This design was run with a modified .lib file in place of the original IHP SG13G2 PDK's. Gate delays, capacitances and power were changed (see the excerpt below), so these are not the results of the original IHP SG13G2. The PDK's .lef, .gds and wire RC files are unchanged.

### src/rtl/psum_binarizer.sv
// Accumulates signed PE-column partial sums over N passes, thresholds each total
// to one activation bit and packs 9 bits per output word behind a one-entry skid.
module psum_binarizer #(
  parameter int WIDTH     = 14,
  parameter int ACC_WIDTH = 18,
  parameter int PASS_BITS = 6
) (
  input  logic                 clk_in,
  input  logic                 rst_in,
  input  logic                 clear_in,
  input  logic [PASS_BITS-1:0] num_pass_in,
  input  logic [ACC_WIDTH-1:0] threshold_in,
  input  logic                 psum_valid_in,
  input  logic [WIDTH-1:0]     psum_in,
  output logic                 psum_ready_out,
  output logic [8:0]           word_out,
  output logic                 word_valid_out,
  input  logic                 word_ready_in,
  output logic                 overflow_out
);

  typedef enum logic [1:0] {IDLE, ACCUM, STALL} state_t;

  localparam logic signed [ACC_WIDTH-1:0] ACC_MAX = {1'b0, {(ACC_WIDTH-1){1'b1}}};
  localparam logic signed [ACC_WIDTH-1:0] ACC_MIN = {1'b1, {(ACC_WIDTH-1){1'b0}}};

  state_t                 state;
  logic signed [ACC_WIDTH-1:0] acc;
  logic [PASS_BITS-1:0]   pass_cnt;
  logic [PASS_BITS-1:0]   num_pass_q;
  logic [3:0]             bit_cnt;
  logic [7:0]             pack;
  logic [8:0]             skid;

  logic                   accept;
  logic signed [ACC_WIDTH-1:0] psum_ext;
  logic signed [ACC_WIDTH:0]   sum_wide;
  logic                   sat_hi;
  logic                   sat_lo;
  logic                   sat_event;
  logic signed [ACC_WIDTH-1:0] acc_next;
  logic [PASS_BITS-1:0]   np_eff;
  logic                   last_pass;
  logic                   new_bit;
  logic [8:0]             new_word;

  assign psum_ready_out = (state != STALL);
  assign accept         = psum_valid_in && psum_ready_out && !clear_in;

  always_comb begin
    psum_ext  = {{(ACC_WIDTH-WIDTH){psum_in[WIDTH-1]}}, psum_in};
    sum_wide  = {acc[ACC_WIDTH-1], acc} + {psum_ext[ACC_WIDTH-1], psum_ext};
    sat_hi    = (sum_wide[ACC_WIDTH:ACC_WIDTH-1] == 2'b01);
    sat_lo    = (sum_wide[ACC_WIDTH:ACC_WIDTH-1] == 2'b10);
    sat_event = 1'b0;
    if (pass_cnt == '0) begin
      acc_next = psum_ext;
    end else if (sat_hi) begin
      acc_next  = ACC_MAX;
      sat_event = 1'b1;
    end else if (sat_lo) begin
      acc_next  = ACC_MIN;
      sat_event = 1'b1;
    end else begin
      acc_next = sum_wide[ACC_WIDTH-1:0];
    end
    // The pass count is latched at the first pass of a bit, so that pass must
    // already see the fresh configuration when deciding whether it is final.
    if (pass_cnt == '0)
      np_eff = (num_pass_in == '0) ? PASS_BITS'(1) : num_pass_in;
    else
      np_eff = num_pass_q;
    last_pass = (pass_cnt == np_eff - PASS_BITS'(1));
    new_bit   = (acc_next >= $signed(threshold_in));
    new_word  = {new_bit, pack};
  end

  always_ff @(posedge clk_in or negedge rst_in) begin
    if (!rst_in) begin
      state          <= IDLE;
      acc            <= '0;
      pass_cnt       <= '0;
      num_pass_q     <= PASS_BITS'(1);
      bit_cnt        <= '0;
      pack           <= '0;
      skid           <= '0;
      word_out       <= '0;
      word_valid_out <= 1'b0;
      overflow_out   <= 1'b0;
    end else if (clear_in) begin
      state          <= IDLE;
      acc            <= '0;
      pass_cnt       <= '0;
      bit_cnt        <= '0;
      pack           <= '0;
      skid           <= '0;
      word_valid_out <= 1'b0;
      overflow_out   <= 1'b0;
    end else if (state == STALL) begin
      if (word_ready_in) begin
        word_out <= skid;
        state    <= (pass_cnt == '0 && bit_cnt == '0) ? IDLE : ACCUM;
      end
    end else begin
      if (word_valid_out && word_ready_in)
        word_valid_out <= 1'b0;
      if (accept) begin
        if (pass_cnt == '0)
          num_pass_q <= np_eff;
        if (sat_event)
          overflow_out <= 1'b1;
        if (last_pass) begin
          acc      <= '0;
          pass_cnt <= '0;
          if (bit_cnt == 4'd8) begin
            bit_cnt <= '0;
            pack    <= '0;
            // A pending word that is not being taken this edge pushes the new one into the skid.
            if (word_valid_out && !word_ready_in) begin
              skid  <= new_word;
              state <= STALL;
            end else begin
              word_out       <= new_word;
              word_valid_out <= 1'b1;
              state          <= IDLE;
            end
          end else begin
            pack[bit_cnt[2:0]] <= new_bit;
            bit_cnt            <= bit_cnt + 4'd1;
            state              <= ACCUM;
          end
        end else begin
          acc      <= acc_next;
          pass_cnt <= pass_cnt + PASS_BITS'(1);
          state    <= ACCUM;
        end
      end
    end
  end

endmodule

### config.mk
export PLATFORM = ihp-sg13g2
export DESIGN_NAME = psum_binarizer
export DESIGN_NICKNAME = d
export VERILOG_FILES = /design/src/rtl/psum_binarizer.sv
export SDC_FILE = /design/constraint.sdc
export NUM_CORES = 1
export LEC_CHECK = 0
export BUFFER_PORTS_ARGS = -buffer_cell sg13g2_buf_4
export CAP_MARGIN = 20
export CELL_PAD_IN_SITES_DETAIL_PLACEMENT = 1
export CELL_PAD_IN_SITES_GLOBAL_PLACEMENT = 1
export CORE_MARGIN = 30
export CORE_UTILIZATION = 51
export CTS_CLUSTER_SIZE = 7
export DETAILED_ROUTE_END_ITERATION = 8
export GPL_ROUTABILITY_DRIVEN = 1
export LIB_FILES = /design/modified/sg13g2_stdcell_typ_1p20V_25C.lib
export PLACE_DENSITY_LB_ADDON = 0.1
export RECOVER_POWER = 100
export SKIP_CTS_REPAIR_TIMING = 1
export SLEW_MARGIN = 20
export SYNTH_ARGS = -nofsm -noshare
export SYNTH_HDL_FRONTEND = slang
export SYNTH_SLANG_ARGS = --single-unit
### constraint.sdc
create_clock -name clk_in -period 4.5 [get_ports clk_in]
set_input_delay 0.225 -clock clk_in [delete_from_list [all_inputs] [get_ports clk_in]]
set_output_delay 0.225 -clock clk_in [all_outputs]
set_load 0.02 [all_outputs]
### ihp-sg13g2_excerpts/config.mk
# From ihp-sg13g2/config.mk (excerpt)
# The design's config.mk overrides what is set with ?=.
export DONT_USE_CELLS += \
sg13g2_lgcp_1 \
sg13g2_sighold \
sg13g2_slgcp_1 \
sg13g2_dfrbp_2
export MIN_ROUTING_LAYER    ?= Metal2
export MAX_ROUTING_LAYER    ?= Metal5
### ihp-sg13g2_excerpts/tech.lef
# From ihp-sg13g2/lef/sg13g2_tech.lef (excerpt)
LAYER Metal2
  TYPE ROUTING ;
  DIRECTION VERTICAL ;
  PITCH 0.48 ;
  WIDTH 0.20 ;
END Metal2
LAYER Metal3
  TYPE ROUTING ;
  DIRECTION HORIZONTAL ;
  PITCH 0.42 ;
  WIDTH 0.20 ;
END Metal3
LAYER Metal4
  TYPE ROUTING ;
  DIRECTION VERTICAL ;
  PITCH 0.48 ;
  WIDTH 0.20 ;
END Metal4
LAYER Metal5
  TYPE ROUTING ;
  DIRECTION HORIZONTAL ;
  PITCH 0.42 ;
  WIDTH 0.20 ;
END Metal5
# From ihp-sg13g2/lef/sg13g2_stdcell.lef (excerpt)
SITE CoreSite
  CLASS CORE ;
  SIZE 0.48 BY 3.78 ;
END CoreSite
### ihp-sg13g2_excerpts/setRC.tcl
# From ihp-sg13g2/setRC.tcl (excerpt)
# kohm/um and pF/um, for estimates until the routed wires are extracted.
set_layer_rc -layer Metal2 -resistance 2.53519E-03 -capacitance 1.69121E-04
set_layer_rc -layer Metal3 -resistance 1.54329E-03 -capacitance 1.82832E-04
set_layer_rc -layer Metal4 -resistance 6.31424E-04 -capacitance 1.66454E-04
set_layer_rc -layer Metal5 -resistance 6.84051E-04 -capacitance 8.57431E-05
set_wire_rc -signal -resistance 2.07259E-03 -capacitance 1.73072E-04
set_wire_rc -clock -resistance 2.48603E-03 -capacitance 1.44812E-04
### ihp-sg13g2_excerpts/modified/cells.lib
/* modified .lib (not the original values) */
/* Excerpt of the modified library that the flow read. It holds, for a selection of cell families,
   the type with the most instances after synthesis of run 1. Some cells of the worst setup path
   after synthesis of run 1 are included. Delay tables are given for some arcs of that path, cut to
   the rows and columns near its slews and loads. The other tables are samples, cut to their first
   index points. Everything else is left out. */
/* /design/modified/sg13g2_stdcell_typ_1p20V_25C.lib (modified) */
library (sg13g2_stdcell_typ_1p20V_25C) {
  delay_model : table_lookup;
  capacitive_load_unit (1,pf);
  leakage_power_unit : "1pW";
  time_unit : "1ns";
  voltage_unit : "1V";
  nom_voltage : 1.2;
  power_lut_template (POWER_7x7ds1) {
    variable_1 : input_transition_time;
    variable_2 : total_output_net_capacitance;
  }
  lu_table_template (TIMING_DELAY_7x7ds1) {
    variable_1 : input_net_transition;
    variable_2 : total_output_net_capacitance;
  }
  power_lut_template (passive_POWER_7x1ds1) {
    variable_1 : input_transition_time;
  }
  cell (sg13g2_a21oi_1) {
    area : 9.072;
    cell_leakage_power : 155.689;
    pin (Y) {
      direction : "output";
      function : "!((A1*A2)+B1)";
      timing () {
        related_pin : "A1";
        timing_sense : negative_unate;
        timing_type : combinational;
        cell_rise (TIMING_DELAY_7x7ds1) {
          index_1 ("0.0186, 0.0966, 0.174");
          index_2 ("0.001, 0.0234, 0.039");
          values ( \
            "0.0262697, 0.100074, 0.150492", \
            "0.0406828, 0.118251, 0.168907", \
            "0.0485725, 0.133533, 0.184834" \
          );
        }
      }
    }
    pin (A1) {
      direction : "input";
      capacitance : 0.00415921;
    }
    pin (A2) {
      direction : "input";
      capacitance : 0.0042083;
    }
    pin (B1) {
      direction : "input";
      capacitance : 0.00397204;
    }
  }
  cell (sg13g2_and2_1) {
    area : 9.072;
    cell_leakage_power : 275.22;
    pin (X) {
      direction : "output";
      function : "(A*B)";
    }
    pin (A) {
      direction : "input";
      capacitance : 0.00350873;
    }
    pin (B) {
      direction : "input";
      capacitance : 0.00349985;
    }
  }
  cell (sg13g2_and4_1) {
    area : 14.5152;
    pin (X) {
      direction : "output";
      function : "(A*B*C*D)";
      timing () {
        related_pin : "D";
        timing_sense : positive_unate;
        timing_type : combinational;
        cell_rise (TIMING_DELAY_7x7ds1) {
          index_1 ("0.0186, 0.0966");
          index_2 ("0.001, 0.0234, 0.039");
          values ( \
            "0.145256, 0.231416, 0.278764", \
            "0.174324, 0.260882, 0.308098" \
          );
        }
      }
    }
    pin (A) {
      direction : "input";
      capacitance : 0.00327028;
    }
    pin (B) {
      direction : "input";
      capacitance : 0.00344419;
    }
    pin (C) {
      direction : "input";
      capacitance : 0.00343784;
    }
    pin (D) {
      direction : "input";
      capacitance : 0.00344883;
    }
  }
  cell (sg13g2_buf_1) {
    area : 7.2576;
    cell_leakage_power : 153.341;
    pin (X) {
      direction : "output";
      function : "A";
    }
    pin (A) {
      direction : "input";
      capacitance : 0.00339508;
    }
  }
  cell (sg13g2_buf_4) {
    area : 14.5152;
    pin (X) {
      direction : "output";
      function : "A";
      timing () {
        related_pin : "A";
        timing_sense : positive_unate;
        timing_type : combinational;
        cell_rise (TIMING_DELAY_7x7ds1) {
          index_1 ("0.0186, 0.0966, 0.174");
          index_2 ("0.001, 0.0936");
          values ( \
            "0.0715713, 0.147937", \
            "0.113688, 0.191248", \
            "0.14349, 0.223547" \
          );
        }
      }
    }
    pin (A) {
      direction : "input";
      capacitance : 0.00555323;
    }
  }
  cell (sg13g2_dfrbpq_1) {
    area : 48.9888;
    cell_leakage_power : 694.302;
    pin (Q) {
      direction : "output";
      function : "IQ";
      timing () {
        related_pin : "CLK";
        timing_sense : non_unate;
        timing_type : rising_edge;
        cell_rise (TIMING_DELAY_7x7ds1) {
          index_1 ("0.0186, 0.0966, 0.174");
          index_2 ("0.001, 0.0234");
          values ( \
            "0.162564, 0.230418", \
            "0.201638, 0.27009", \
            "0.228334, 0.29666" \
          );
        }
      }
    }
    pin (CLK) {
      direction : "input";
      capacitance : 0.00384986;
      internal_power () {
        rise_power (passive_POWER_7x1ds1) {
          index_1 ("0.0186, 0.0966");
          values ( \
            "0.0100526, 0.00970106" \
          );
        }
      }
    }
    pin (D) {
      direction : "input";
      capacitance : 0.00197327;
    }
    pin (RESET_B) {
      direction : "input";
      capacitance : 0.00707046;
    }
    ff (IQ,IQN) {
      clear : "RESET_B'";
      clocked_on : "CLK";
      next_state : "D";
    }
  }
  cell (sg13g2_inv_1) {
    area : 5.4432;
    cell_leakage_power : 71.1936;
    pin (Y) {
      direction : "output";
      function : "!(A)";
      timing () {
        related_pin : "A";
        timing_sense : negative_unate;
        timing_type : combinational;
        cell_rise (TIMING_DELAY_7x7ds1) {
          index_1 ("0.0186, 0.0966, 0.174");
          index_2 ("0.001, 0.0234, 0.039");
          values ( \
            "0.0152179, 0.0628237, 0.0948214", \
            "0.0294767, 0.0942605, 0.127533", \
            "0.0365999, 0.119162, 0.156315" \
          );
        }
      }
    }
    pin (A) {
      direction : "input";
      capacitance : 0.00384238;
    }
  }
  cell (sg13g2_mux2_1) {
    area : 18.144;
    cell_leakage_power : 258.656;
    pin (X) {
      direction : "output";
      function : "(!S*A0)+(S*A1)";
      timing () {
        related_pin : "A0";
        timing_sense : positive_unate;
        timing_type : combinational;
        cell_rise (TIMING_DELAY_7x7ds1) {
          index_1 ("0.0186, 0.0966, 0.174");
          index_2 ("0.001, 0.0234");
          values ( \
            "0.0474351, 0.0898365", \
            "0.068758, 0.111359", \
            "0.083268, 0.126405" \
          );
        }
      }
    }
    pin (A0) {
      direction : "input";
      capacitance : 0.0040596;
    }
    pin (A1) {
      direction : "input";
      capacitance : 0.00421153;
    }
    pin (S) {
      direction : "input";
      capacitance : 0.00737345;
    }
  }
  cell (sg13g2_nand2_1) {
    area : 7.2576;
    cell_leakage_power : 91.8075;
    pin (Y) {
      direction : "output";
      function : "!(A*B)";
      internal_power () {
        related_pin : "B";
        rise_power (POWER_7x7ds1) {
          index_1 ("0.0186, 0.0966");
          index_2 ("0.001, 0.0234");
          values ( \
            "0.00210997, 0.00226955", \
            "0.00194495, 0.00212231" \
          );
        }
      }
    }
    pin (A) {
      direction : "input";
      capacitance : 0.00372285;
    }
    pin (B) {
      direction : "input";
      capacitance : 0.00384177;
    }
  }
  cell (sg13g2_nand3b_1) {
    area : 12.7008;
    pin (Y) {
      direction : "output";
      function : "!(!A_N*B*C)";
      timing () {
        related_pin : "C";
        timing_sense : negative_unate;
        timing_type : combinational;
        cell_fall (TIMING_DELAY_7x7ds1) {
          index_1 ("0.0186, 0.0966");
          index_2 ("0.001, 0.0234, 0.039");
          values ( \
            "0.043369, 0.141344, 0.208459", \
            "0.0613596, 0.163405, 0.23088" \
          );
        }
      }
    }
    pin (A_N) {
      direction : "input";
      capacitance : 0.0028671;
    }
    pin (B) {
      direction : "input";
      capacitance : 0.00383529;
    }
    pin (C) {
      direction : "input";
      capacitance : 0.00385689;
    }
  }
  cell (sg13g2_nor2_1) {
    area : 7.2576;
    cell_leakage_power : 95.362;
    pin (Y) {
      direction : "output";
      function : "!(A+B)";
      timing () {
        related_pin : "A";
        timing_sense : negative_unate;
        timing_type : combinational;
        cell_fall (TIMING_DELAY_7x7ds1) {
          index_1 ("0.0186, 0.0966");
          index_2 ("0.001, 0.0234, 0.039");
          values ( \
            "0.0155911, 0.0475289, 0.0689793", \
            "0.0318908, 0.0764131, 0.0994629" \
          );
        }
      }
    }
    pin (A) {
      direction : "input";
      capacitance : 0.00395288;
    }
    pin (B) {
      direction : "input";
      capacitance : 0.00379478;
    }
  }
  cell (sg13g2_o21ai_1) {
    area : 9.072;
    cell_leakage_power : 231.751;
    pin (Y) {
      direction : "output";
      function : "!((A1+A2)*B1)";
      timing () {
        related_pin : "A2";
        timing_sense : negative_unate;
        timing_type : combinational;
        cell_rise (TIMING_DELAY_7x7ds1) {
          index_1 ("0.0186, 0.0966");
          index_2 ("0.001, 0.0234, 0.039");
          values ( \
            "0.0473719, 0.175255, 0.262226", \
            "0.0711969, 0.204114, 0.29137" \
          );
        }
      }
      internal_power () {
        related_pin : "B1";
        rise_power (POWER_7x7ds1) {
          index_1 ("0.0186, 0.0966");
          index_2 ("0.001, 0.0234");
          values ( \
            "0.00226124, 0.00294696", \
            "0.00205646, 0.00263182" \
          );
        }
      }
    }
    pin (A1) {
      direction : "input";
      capacitance : 0.00472017;
    }
    pin (A2) {
      direction : "input";
      capacitance : 0.00467684;
    }
    pin (B1) {
      direction : "input";
      capacitance : 0.00449348;
    }
  }
  cell (sg13g2_or2_1) {
    area : 9.072;
    cell_leakage_power : 163.151;
    pin (X) {
      direction : "output";
      function : "(A+B)";
    }
    pin (A) {
      direction : "input";
      capacitance : 0.00318469;
    }
    pin (B) {
      direction : "input";
      capacitance : 0.00296328;
    }
  }
  cell (sg13g2_or3_1) {
    area : 12.7008;
    pin (X) {
      direction : "output";
      function : "(A+B+C)";
      timing () {
        related_pin : "C";
        timing_sense : positive_unate;
        timing_type : combinational;
        cell_rise (TIMING_DELAY_7x7ds1) {
          index_1 ("0.0186, 0.0966, 0.174, 0.3294");
          index_2 ("0.001, 0.0234, 0.039");
          values ( \
            "0.0377876, 0.0820897, 0.111104", \
            "0.0620736, 0.106978, 0.136083", \
            "0.0773314, 0.123029, 0.152291", \
            "0.0988123, 0.146857, 0.175706" \
          );
        }
      }
    }
    pin (A) {
      direction : "input";
      capacitance : 0.00334656;
    }
    pin (B) {
      direction : "input";
      capacitance : 0.00326064;
    }
    pin (C) {
      direction : "input";
      capacitance : 0.00309997;
    }
  }
  cell (sg13g2_xnor2_1) {
    area : 14.5152;
    cell_leakage_power : 362.267;
    pin (Y) {
      direction : "output";
      function : "!(A^B)";
      timing () {
        related_pin : "A";
        timing_sense : non_unate;
        timing_type : combinational;
        cell_rise (TIMING_DELAY_7x7ds1) {
          index_1 ("0.0186, 0.0966");
          index_2 ("0.001, 0.0234");
          values ( \
            "0.0369893, 0.126762", \
            "0.0557177, 0.148636" \
          );
        }
      }
    }
    pin (A) {
      direction : "input";
      capacitance : 0.00579044;
    }
    pin (B) {
      direction : "input";
      capacitance : 0.00524096;
    }
  }
}
(results with the modified .lib)
* Word level (Yosys, flattened, before mapping) *
Cells that the tools add are included.

storage, ports and cells
  word-level logic and storage cells = 116
  input port bits = 43
  output and inout port bits = 12
  register bits = 64

cells by class
  multiplexer cells = 60
  reductions and logical operators = 27
  equal/unequal tests = 10
  order comparisons = 3
  bitwise gates (word level) = 2
  add/sub/neg operators = 4

operators by type and width
  cell                 count
  $mux 18              7
  $mux 9               12
  $mux 8               5
  $mux 6               6
  $mux 4               5
  $add 18x14->19       1
  $ge 18x18->1         1
  $mux 1               16
  $reduce_bool 2->1    8
  $mux 2               7
  $logic_not 6->1      2
  $bwmux 8             1
  $ne 2x2->1 const B   4
  $add 6x1->6 const B  1
  $eq 6x6->1           1
  $logic_and 1x1->1    6
  $reduce_and 3->1     2
  $reduce_and 6->1     1
  $sub 6x1->6 const B  1
  $reduce_and 5->1     1
  $add 4x1->4 const B  1
  $eq 2x2->1 const B   2
  $eq 4x4->1 const B   1
  $logic_not 4->1      1
  10 further kinds     13

* Depth between registers and ports, before layout *
Gate-level depths: netlist of run 1.

  word-level depth = 12
  mapped depth = 18
  gate-level depth less buffers = 13

* Worst setup path before layout of run 1 *
No wires, ideal clock.

  path kind = input to register
  start = input port psum_in[3]
  end = register pack[0]
  stages on the path = 15
  buffers on the path = 2
  required time = 4.374 ns
  arrival time = 1.823 ns
  library setup time = 0.126 ns
  path slack = 2.551 ns
  cell sequence = buf_4 > nor2_1 > nor4_1 > nand3_1 > and4_1 > nor4_2 > or3_1 > nand3b_1 > and2_1 > o21ai_1 > and4_1 > o21ai_1 > o21ai_1 > buf_4 > o21ai_1

between the ends
  cells in the longest elaborated chain, start to end = 12
  elaborated cells between the ends (all ways) = 13
  classes of those cells = add/sub (1); order compare (1); eq/ne (2); mux (9)

ends and longest elaborated chain
  what                            line  text
  start: declaration              14    input logic [WIDTH-1:0] psum_in,
  $add 18x14->19                  52    sum_wide = {acc[ACC_WIDTH-1], acc} + {psum_ext[ACC_WIDTH-1], psum_ext};
  $eq 2x2->1                      54    sat_lo = (sum_wide[ACC_WIDTH:ACC_WIDTH-1] == 2'b10);
  $mux 18                         61    end else if (sat_lo) begin
  $mux 18                         58    end else if (sat_hi) begin
  $mux 18 (*)                     56    if (pass_cnt == '0) begin
  $ge 18x18->1 (*)                74    new_bit = (acc_next >= $signed(threshold_in));
  $bwmux 8 (*)                    128   pack[bit_cnt[2:0]] <= new_bit;
  $mux 8 (*)                      115   if (bit_cnt == 4'd8) begin
  $mux 8 (*)                      112   if (last_pass) begin
  $mux 8 (*)                      107   if (accept) begin
  $mux 8 (*)                      99    end else if (state == STALL) begin
  $mux 8 (*)                      90    end else if (clear_in) begin
  end signal: indexed assignment  128
  end: declaration                32    logic [7:0] pack;

Every way passes the cells marked *; elsewhere a longest branch is shown, timed or not. The select of a mux whose other input is x is not followed.
A chain may end at the register's enable or synchronous reset.

* Worst setup path in the final report of run 1 *
  start = register pass_cnt[0]
  end = register pack[5]

between the ends
  cells in the longest elaborated chain, start to end = 9
  elaborated cells between the ends (all ways) = 14
  classes of those cells = add/sub (1); order compare (1); eq/ne (1); mux (8); reduce/logical (3)

ends and longest elaborated chain
  what                      line    text
  start: declaration        29      logic [PASS_BITS-1:0] pass_cnt;
  start signal: assignment  134     pass_cnt <= pass_cnt + PASS_BITS'(1);
  $logic_not 6->1           56, 69
  $mux 18                   56
  $ge 18x18->1              74
  $bwmux 8                  128
  $mux 8                    115
  $mux 8                    112
  $mux 8                    107
  $mux 8                    99
  $mux 8                    90

Several ways; a longest one is shown, not always the timed one. The select of a mux whose other input is x is not followed.

* Cells and area after synthesis of run 1, for the excerpt's cell types *
cells by type
  cell type         count  area (um^2)
  o21ai_1           83     753.0
  nand2_1           78     566.1
  nor2_1            77     558.8
  dfrbpq_1          64     3135.3
  a21oi_1           51     462.7
  inv_1             36     196.0
  and2_1            25     226.8
  buf_1             25     181.4
  mux2_1            20     362.9
  or2_1             18     163.3
  nand3b_1          17     215.9
  xnor2_1           13     188.7
  buf_4             12     174.2
  or3_1             10     127.0
  and4_1            2      29.0
  other types (17)  232    2597.4
  total             763    9938.4

* Cell delays on the worst setup path before layout of run 1 *
No wires, ideal clock.

start of the path
  path kind = input to register
  input arrival = 0.2250 ns

arc by arc
  cell type  timing arc  transitions   input slew (ns)  load (pF)  arc delay (ns)  arrival at the output (ns)
  buf_4      A to X      rise to rise  0.0000           0.0366     0.0908          0.3158
  nor2_1     A to Y      rise to fall  0.0529           0.0158     0.0474          0.3632
  nor4_1     B to Y      fall to rise  0.0396           0.0082     0.1263          0.4895
  nand3_1    C to Y      rise to fall  0.1232           0.0203     0.1533          0.6428
  and4_1     B to X      fall to fall  0.1512           0.0074     0.1470          0.7898
  nor4_2     B to Y      fall to rise  0.0403           0.0219     0.1482          0.9380
  or3_1      C to X      rise to rise  0.1510           0.0040     0.0789          1.0169
  nand3b_1   C to Y      rise to fall  0.0216           0.0116     0.0906          1.1075
  and2_1     B to X      fall to fall  0.0875           0.0085     0.1169          1.2244
  o21ai_1    A2 to Y     fall to rise  0.0401           0.0035     0.0685          1.2929
  and4_1     D to X      rise to rise  0.0603           0.0048     0.1756          1.4685
  o21ai_1    A1 to Y     rise to fall  0.0479           0.0088     0.0735          1.5420
  o21ai_1    A2 to Y     fall to rise  0.0591           0.0058     0.0876          1.6296
  buf_4      A to X      rise to rise  0.0795           0.0437     0.1401          1.7698
  o21ai_1    A1 to Y     rise to fall  0.0620           0.0020     0.0532          1.8230

at the end point
  arrival time = 1.8230 ns
  required time = 4.3739 ns
  path slack = 2.5509 ns

(results with the modified .lib)
==> results_dict.tcl, run 1 <==
set metrics [dict create \
    tap_cells 0 \
    die_w_um 199.6 \
    period_share_pct 59.84 \
    cts_inserted_buffers 17 \
    top_level_ports 55 \
    tightest_slew_ns 0.4412 \
    path_max_fanout 8 \
    relSlewSlack_pct 82.40 \
    via_per_inst 7.145 \
    wl_per_cell_um 31.13 \
    maxCapViolCount 0 \
    reg2reg_depth 18 \
    final_layout_size_suffix_gt1_share_pct 7.545 \
    die_h_um 199.6 \
    irDropWorstVdd_mv 3.203 \
    finalClockSkew_ns 0.01614 \
    insertion_delay_ns 0.37 \
    seqCellArea_um2 3135 \
    antenna_found_initial 0 \
    htree_levels 4 \
    vias 5966 \
    seqPwrFrac_pct 32.8 \
    max_freq_mhz 371.4 \
    p_int_uw 1782 \
    timing.critical_path.mode_cell "buf_1" \
    n_antenna_cell 0 \
    syn_inst 763 \
    finalMaxSlewViolations 0 \
    drt_first_pass_iters 5 \
    overflow 0 \
    rsz0062_at_grt "false" \
    setup_tns_ns 0 \
    yosysWarnings 1 \
    synth.net_count 806 \
    ys_seq_elements 64 \
    violations "fanout limit" \
    drt-initial-drc-count 347 \
    drc 0 \
    p_sw_uw 640.3 \
    cp-start-kind "register" \
    slowest_stage "buf_1" \
    cp_cell_sequence "buf_1 > nor2_1 > nand2_1 > buf_1 > buf_1 > buf_1 > nand2_1 > a221oi_1 > a221oi_1 > o21ai_1 > o21ai_1 > nand3b_1 > nand4_1 > a21oi_1 > a221oi_1 > o21ai_1 > buf_1 > o21ai_1" \
    numPortBuffers 54 \
    crit_path_end_kind "register" \
    flow.area_growth_from_synthesis_pct 13.45 \
    cts-root-buf "buf_8" \
    synth_area_um2 9939 \
    ys.flop_type "dfrbpq_1" \
    status "finished, violations left" \
    holdWs_ns 0.02486 \
    multiInputGateArea_um2 6127 \
    cp-startpoint "pass_cnt[0]$_DFFE_PN0P_" \
    setup_violations 0 \
    power.leakage_uw 0.6752 \
    grt_max_degree 17 \
    core_um2 18940 \
    hp-class "input port to register" \
    clkPwrFrac_pct 45.3 \
    reg2reg_slack_ns 1.81 \
    avgSynthCellArea_um2 13.03 \
    synth_area_leaders "dfrbpq_1 (32%), o21ai_1 (7.6%), nand2_1 (5.7%)" \
    synth_cell_types 32 \
    cts.sinks 64 \
    p_per_area_nw_per_um2 214.9 \
    drv_fanout 1 \
    grt_pass1_wl_um 40890 \
    slowest_delay_ns 0.27 \
    rr_startpoint "pass_cnt[0]$_DFFE_PN0P_" \
    crit_type "register to register" \
    timing.rr.end "pack[5]$_DFFE_PN0P_" \
    detailed_place_hpwl_um 20590 \
    die_area_um2 39840 \
    finalHoldViolCount 0 \
    cts_tree "built" \
    grt_use_total_pct 8.772 \
    rows 36 \
    post-route-min-period_ns 2.693 \
    combPwrFrac_pct 21.9 \
    place_congestion 0.5002 \
    clk_pin_slew_worst_paths_ns 0.03 \
    ys_seq_area_share_pct 31.55 \
    drt.antenna.violating_nets 0 \
    synth_largest_area_cell "dfrbpq_1" \
    drt-total-wl_um 26000 \
    nets 880 \
    grt_pass1_vias 5991 \
    initial_utilization_pct 52.47 \
    num-fill-cells 1341 \
    required_ns 4.72 \
    synth.top_cell.area_share_pct 31.55 \
    crit_path_end "pack[5]$_DFFE_PN0P_" \
    cp.arrival_ns 2.91 \
    switching_share_pct 26.43 \
    clockBufferDepth 2 \
]
-- power groups by stage --
| stage | Sequential [µW] | Clock, µW | Combinational (µW) |
|---|---|---|---|
| 6_report | 795 | 1100 | 530 |
| 5_1_grt | 800 | 1130 | 575 |
| 4_1_cts | 796 | 1100 | 536 |
| 3_5_place_dp | 802 | 0 | 531 |
| 3_3_place_gp | 800 | 0 | 516 |
| 2_1_floorplan | 790 | 0 | 392 |
-- per-stage QoR --
step                total power (µW)  worst slack [ns]  instances  util (%)  instance area (µm²)
CTS                             2434             1.820        834     59.98                11360
detailed placement              1333             1.833        817     56.02                10610
finish                          2423             1.807        835     59.53                11280
floorplan                       1181             2.551        763         -                 9939
global placement                1316             1.903        817     56.02                10610
global route                    2504             1.543        835     59.53                11280
-- how the worst min path moves through the flow --
stage                        start                         to  cells after the start
4_1_cts                   clear_in   overflow_out$_DFFE_PN0P_                      2
6_report             word_ready_in       state[1]$_DFFE_PN0P_                      2
5_1_grt             num_pass_in[4]  num_pass_q[4]$_DFFE_PN0P_                      2
3_3_place_gp   skid[2]$_DFFE_PN0P_        skid[2]$_DFFE_PN0P_                      2
2_1_floorplan  skid[1]$_DFFE_PN0P_        skid[1]$_DFFE_PN0P_                      2
3_5_place_dp   skid[0]$_DFFE_PN0P_        skid[0]$_DFFE_PN0P_                      2
-- layout make-up --
type	count	area share [%]
inverter	36	1.738
timing repair buffer	105	9.477
multi-input combinational	613	54.34
sequential	64	27.80
clock buffer	17	6.645
-- cells by family after synthesis --
kind of cell    share of synthesized area (%)
buf+inv                                 6.737
mux                                     3.651
compound gates                          21.21
flops                                   31.55
xor+xnor                                3.651
simple gates                            33.21
-- state kept, by name (all words and copies together), names as in the netlist, 2 cells and up --
name,cells
num_pass_q,6
pack,8
bit_cnt,4
skid,9
word_out,9
state,2
pass_cnt,6
acc,18
-- worst max-delay path: cells and delay by family (launching register included) --
family                 cells  cell delay [ns]
buffers and inverters      5             1.14
DFF                        1             0.22
AOI/OAI and AO/OA          8             0.76
and+or+nand+nor            5             0.41
-- layer usage --
layer / routed length [µm] / track usage, % / vias up
Metal3: 11650 / 14.19 / 180
Metal1: - / - / 2919
Metal2: 13340 / 21.65 / 2865
Metal4: 993 / 0.03344 / 2
Metal5: 20 / 0 / -
-- synth_stat cells (23+ instances only) --
cell type,instances
o21ai_1,83
nand2_1,78
nor2_1,77
dfrbpq_1,64
a21oi_1,51
inv_1,36
nor3_1,31
nand3_1,30
a221oi_1,25
and2_1,25
buf_1,25
a22oi_1,23
-- cell usage in the layout, fill, tap and decap left out, types with 2 or more instances in the layout --
cell type / instances
a21oi_1: 51
or3_1: 10
and3_1: 8
nand2_1: 79
buf_16: 16
xor2_1: 12
and2_1: 25
nor4_1: 14
nand2b_1: 15
nor4_2: 4
o21ai_1: 83
xnor2_1: 13
a21o_1: 22
a22oi_1: 23
or2_1: 18
nor3_1: 31
buf_4: 41
a221oi_1: 25
nand4_1: 15
inv_1: 36
nand3_1: 30
dfrbpq_1: 64
nor2_1: 78
buf_1: 63
or4_1: 5
nor2b_1: 12
nand3b_1: 17
and4_1: 2
mux2_1: 20
No activity file was read; power rests on OpenSTA's default activity.
==> run 2, diff against run 1 <==
--- a/config.mk
+++ b/config.mk
@@ -10,7 +10,7 @@
 export CELL_PAD_IN_SITES_DETAIL_PLACEMENT = 1
 export CELL_PAD_IN_SITES_GLOBAL_PLACEMENT = 1
 export CORE_MARGIN = 30
-export CORE_UTILIZATION = 51
+export CORE_UTILIZATION = 43
 export CTS_CLUSTER_SIZE = 7
 export DETAILED_ROUTE_END_ITERATION = 8
 export GPL_ROUTABILITY_DRIVEN = 1
==> constraint.sdc (replaced) <==
create_clock -name clk_in -period 2.4 [get_ports clk_in]
set_input_delay 0.12 -clock clk_in [delete_from_list [all_inputs] [get_ports clk_in]]
set_output_delay 0.12 -clock clk_in [all_outputs]
set_load 0.02 [all_outputs]
(results with the modified .lib)
==> results_dict.tcl, run 2 (synthesis results as in run 1) <==
set metrics [dict create \
    status "finished, violations left" \
    violations "fanout limit" \
    crit_type "register to register" \
    insertion_delay_ns 0.37 \
    grt_max_degree 17 \
    layout_common_cells "o21ai_1 (83), nand2_1 (77), buf_1 (77)" \
    regMostFlops "acc" \
    setup_tns_ns 0 \
    reg.largest.list "acc: 18 flops, skid: 9 flops, word_out: 9 flops" \
    power.leakage_uw 1.011 \
    cts.sinks 64 \
    num-fill-cells 1633 \
    required_ns 2.64 \
    wl_per_cell_um 31.03 \
    die_w_um 212.0 \
    path_max_fanout 8 \
    vias 6094 \
    n_antenna_cell 0 \
    max_freq_mhz 439.8 \
    via_per_inst 6.973 \
    die_h_um 212.0 \
    final_layout_size_suffix_gt1_share_pct 10.30 \
    rows 40 \
    crit_path_end_kind "register" \
    core_um2 22930 \
    tap_cells 0 \
    dp_cells 832 \
    setup_violations 0 \
    final_common_cell "o21ai_1" \
    drv_fanout 1 \
    p_per_area_nw_per_um2 392.5 \
    tightest_slew_ns 0.4974 \
    grt_use_total_pct 7.945 \
    cts_inserted_buffers 17 \
    finalMaxSlewViolations 0 \
    drt-total-wl_um 27120 \
    flow.area_growth_from_synthesis_pct 18.82 \
    die_area_um2 44960 \
    drt-initial-drc-count 333 \
    numPortBuffers 54 \
    hp-class "input port to register" \
    relSlewSlack_pct 80.16 \
    top_level_ports 55 \
    clk_pin_slew_worst_paths_ns 0.03 \
    cts-root-buf "buf_8" \
    cts_tree "built" \
    clockBufferDepth 2 \
    initial_utilization_pct 43.34 \
    htree_levels 4 \
    cp.arrival_ns 2.52 \
    irDropWorstVdd_mv 7.900 \
    nets 919 \
    cp-start-kind "register" \
    pre_cts_ws_ns 0.01704 \
    largest_register_ffs 18 \
    detailed_place_hpwl_um 21800 \
    grt_pass1_vias 6036 \
    finalHoldViolCount 0 \
    antenna_found_initial 0 \
    maxCapViolCount 0 \
    drt_first_pass_iters 5 \
    drt.antenna.violating_nets 0 \
    fin_ws_ns 0.1264 \
    grt_pass1_wl_um 41310 \
    post-route-min-period_ns 2.274 \
    place_congestion 0.5102 \
    drc 0 \
    period_share_pct 94.73 \
    instances_no_fill 874 \
    finalClockSkew_ns 0.006109 \
    overflow 0 \
]
run 2: cell types whose count changed in the layout (fill, tap and decap cells not counted), sizes merged:
cell,previous run,this run
dlygate4sd3,1,13
buf,121,148
run 2: path summary, 6_finish.rpt:
kind | startpoint | to | slack, ns | cells after the start
min in group asynchronous | rst_in | overflow_out$_DFFE_PN0P_ | 0.47 | 2
hold / removal | psum_in[7] | acc[7]$_DFFE_PN0P_ | 0.03 | 4
hold reg to reg | overflow_out$_DFFE_PN0P_ | overflow_out$_DFFE_PN0P_ | 0.28 | 2
setup reg to reg | pass_cnt[2]$_DFFE_PN0P_ | skid[5]$_DFFE_PN0P_ | 0.13 | 15
max in group asynchronous | rst_in | acc[10]$_DFFE_PN0P_ | 1.25 | 4
setup / recovery | pass_cnt[2]$_DFFE_PN0P_ | skid[5]$_DFFE_PN0P_ | 0.13 | 15
run 2: metal layers:
layer   vias to the layer above  track usage [%]  wire, µm
Metal1                     2984                -         -
Metal2                     2936            20.15     14230
Metal3                      174            12.36     11760
Metal4                        0           0.1170      1125
Metal5                        -                0         0
run 2: power by group:
part	internal (µW)	total, µW	switching [µW]
logic	455	1080	630
clock network	1540	2050	514
registers	1420	1500	79.3
run 2: final cells by class:
class | instances | area (µm²) | share of cell area (%)
sequential | 64 | 3150 | 26.67
multi-input combinational | 613 | 6156 | 52.13
clock buffer | 17 | 749.3 | 6.345
timing repair buffer | 144 | 1559 | 13.20
inverter | 36 | 196.0 | 1.659
run 2: critical path, stage by stage, from the launching register on:
cell      delay, ns
dfrbpq_1       0.30
nor4_2         0.17
nand2_2        0.13
buf_4          0.13
mux2_1         0.09
xor2_1         0.10
mux2_1         0.08
nand2_1        0.05
a221oi_1       0.16
nor2b_1        0.13
buf_1          0.15
and3_1         0.21
nor2_1         0.09
nor2b_1        0.23
a22oi_1        0.09
nor2_1         0.04
run 2: stage by stage:
step | hold slack [ns] | util [%] | cell area, µm² | total power [µW]
after floorplan | 0.1858 | - | 9939 | 2215
after global placement | 0.2640 | 47.02 | 10780 | 2516
after detailed placement | 0.2688 | 47.02 | 10780 | 2545
after CTS | -0.1037 | 50.28 | 11530 | 4605
after global routing | 0.01344 | 51.50 | 11810 | 4792
final | 0.03404 | 51.50 | 11810 | 4635
==> run 3, diff against run 2 <==
--- a/config.mk
+++ b/config.mk
@@ -8,9 +8,9 @@
 export BUFFER_PORTS_ARGS = -buffer_cell sg13g2_buf_4
 export CAP_MARGIN = 20
 export CELL_PAD_IN_SITES_DETAIL_PLACEMENT = 1
-export CELL_PAD_IN_SITES_GLOBAL_PLACEMENT = 1
+export CELL_PAD_IN_SITES_GLOBAL_PLACEMENT = 2
 export CORE_MARGIN = 30
-export CORE_UTILIZATION = 43
+export CORE_UTILIZATION = 35
 export CTS_CLUSTER_SIZE = 7
 export DETAILED_ROUTE_END_ITERATION = 8
 export GPL_ROUTABILITY_DRIVEN = 1
(results with the modified .lib)
==> results_dict.tcl, run 3 (synthesis results as in run 1) <==
set metrics [dict create \
    grt_pass1_vias 6214 \
    drt_first_pass_iters 4 \
    maxCapViolCount 0 \
    htree_levels 4 \
    die_area_um2 52220 \
    final_common_cell "o21ai_1" \
    drt.antenna.violating_nets 0 \
    cts_inserted_buffers 17 \
    die_h_um 228.5 \
    final_layout_size_suffix_gt1_share_pct 9.393 \
    seqCellArea_um2 3137 \
    p_int_uw 3393 \
    rsz0062_at_grt "false" \
    crit_type "register to register" \
    drt-initial-drc-count 274 \
    grt_pass1_wl_um 42700 \
    cts-root-buf "buf_8" \
    finalClockSkew_ns 0.009347 \
    cp-start-kind "register" \
    largest_register_ffs 18 \
    drc 0 \
    num-fill-cells 2048 \
    overflow 0 \
    required_ns 2.64 \
    slowest_stage "dfrbpq_1" \
    tap_cells 0 \
    regMostFlops "acc" \
    setup_violations 0 \
    nets 918 \
    flow.area_growth_from_synthesis_pct 18.05 \
    switching_share_pct 26.92 \
    relSlewSlack_pct 82.10 \
    p_sw_uw 1250 \
    fin_ws_ns 0.1900 \
    power.leakage_uw 1.491 \
    cp.arrival_ns 2.45 \
    max_freq_mhz 452.5 \
    status "finished, violations left" \
    wl_per_cell_um 31.72 \
    slowest_delay_ns 0.28 \
    detailed_place_hpwl_um 22330 \
    via_per_inst 6.710 \
    hp-class "input port to register" \
    clockBufferDepth 2 \
    drt-total-wl_um 27690 \
    reg.largest.list "acc: 18 flops, skid: 9 flops, word_out: 9 flops" \
    drv_fanout 1 \
    n_antenna_cell 0 \
    finalHoldViolCount 0 \
    cts_tree "built" \
    crit_path_end_kind "register" \
    clkPwrFrac_pct 45.0 \
    p_per_area_nw_per_um2 395.8 \
    cp_cell_sequence "nor4_2 > nand2_1 > buf_2 > buf_1 > nand3b_1 > a221oi_1 > nor3_1 > nand2_2 > o21ai_1 > and4_1 > o21ai_1 > o21ai_1 > buf_4 > o21ai_1" \
    core_um2 27940 \
    die_w_um 228.5 \
    insertion_delay_ns 0.37 \
    initial_utilization_pct 35.57 \
    rows 44 \
    cts.sinks 64 \
    numPortBuffers 54 \
    power_uw 4645 \
    grt_max_degree 17 \
    violations "fanout limit" \
    grt_use_total_pct 7.137 \
    combPwrFrac_pct 23.1 \
    period_share_pct 92.08 \
    seqPwrFrac_pct 32.0 \
    place_congestion 0.5092 \
    vias 5858 \
    tightest_slew_ns 0.4488 \
    antenna_found_initial 0 \
    setup_tns_ns 0 \
    path_max_fanout 8 \
    layout_common_cells "o21ai_1 (83), nand2_1 (78), buf_1 (78)" \
    post-route-min-period_ns 2.210 \
    irDropWorstVdd_mv 7.147 \
    pre_cts_ws_ns 0.1370 \
    timing.critical_path.mode_cell "o21ai_1" \
    multiInputGateArea_um2 6149 \
    top_level_ports 55 \
    finalMaxSlewViolations 0 \
    clk_pin_slew_worst_paths_ns 0.03 \
]
run 3: cell count changes in the layout (fill, tap and decap cells not counted), sizes merged:
cell	previous run	this run
dlygate4sd3	13	10
buf	148	150
run 3: per-stage QoR:
step	cells	cell area (µm²)	hold slack, ns	utilization, %
5_1_grt	873	11730	0.01618	41.99
2_1_floorplan	763	9939	0.1858	-
3_3_place_gp	840	10810	0.2610	38.70
6_report	873	11730	0.009352	41.99
4_1_cts	857	11560	-0.1216	41.38
3_5_place_dp	840	10810	0.2620	38.70
run 3: layout make-up:
cell class,instances,share of cell area (%)
clock buffer,17,6.386
inverter,36,1.670
multi-input combinational,613,52.40
sequential,64,26.74
timing repair buffer,143,12.80
run 3: final timing paths:
| kind | startpoint | end | slack (ns) | cells after the start |
|---|---|---|---|---|
| max in group asynchronous | rst_in | acc[11]$_DFFE_PN0P_ | 1.21 | 4 |
| worst max-delay path | pass_cnt[2]$_DFFE_PN0P_ | pack[3]$_DFFE_PN0P_ | 0.19 | 14 |
| worst min-delay path | num_pass_in[0] | num_pass_q[0]$_DFFE_PN1P_ | 0.009 | 4 |
| worst max register to register | pass_cnt[2]$_DFFE_PN0P_ | pack[3]$_DFFE_PN0P_ | 0.19 | 14 |
| worst min register to register | skid[5]$_DFFE_PN0P_ | skid[5]$_DFFE_PN0P_ | 0.28 | 2 |
| min in group asynchronous | rst_in | skid[5]$_DFFE_PN0P_ | 0.57 | 2 |
run 3: per-layer routing:
metal	wire length [µm]	track usage, %	vias to the layer above	part of all wire, %
Metal2	14110	16.78	2784	51
Metal5	0	0	-	0
Metal4	521	0.07597	0	1.9
Metal1	-	-	2980	-
Metal3	13060	12.15	94	47
run 3: worst max-delay path, delay by kind of cell, from the launching register on:
family / cells / cell delay (ns)
buffers and inverters: 3 / 0.59
flip-flops: 1 / 0.28
AO/OA/AOI/OAI: 5 / 0.41
AND/OR/NAND/NOR: 6 / 0.81
run 3: power by group through the flow:
stage	combinational [µW]	sequential (µW)	clock [µW]
after global placement	1040	1490	0
after CTS	1060	1490	2120
after floorplan	735	1480	0
after global routing	1170	1490	2170
final	1070	1480	2090
after detailed placement	1060	1500	0
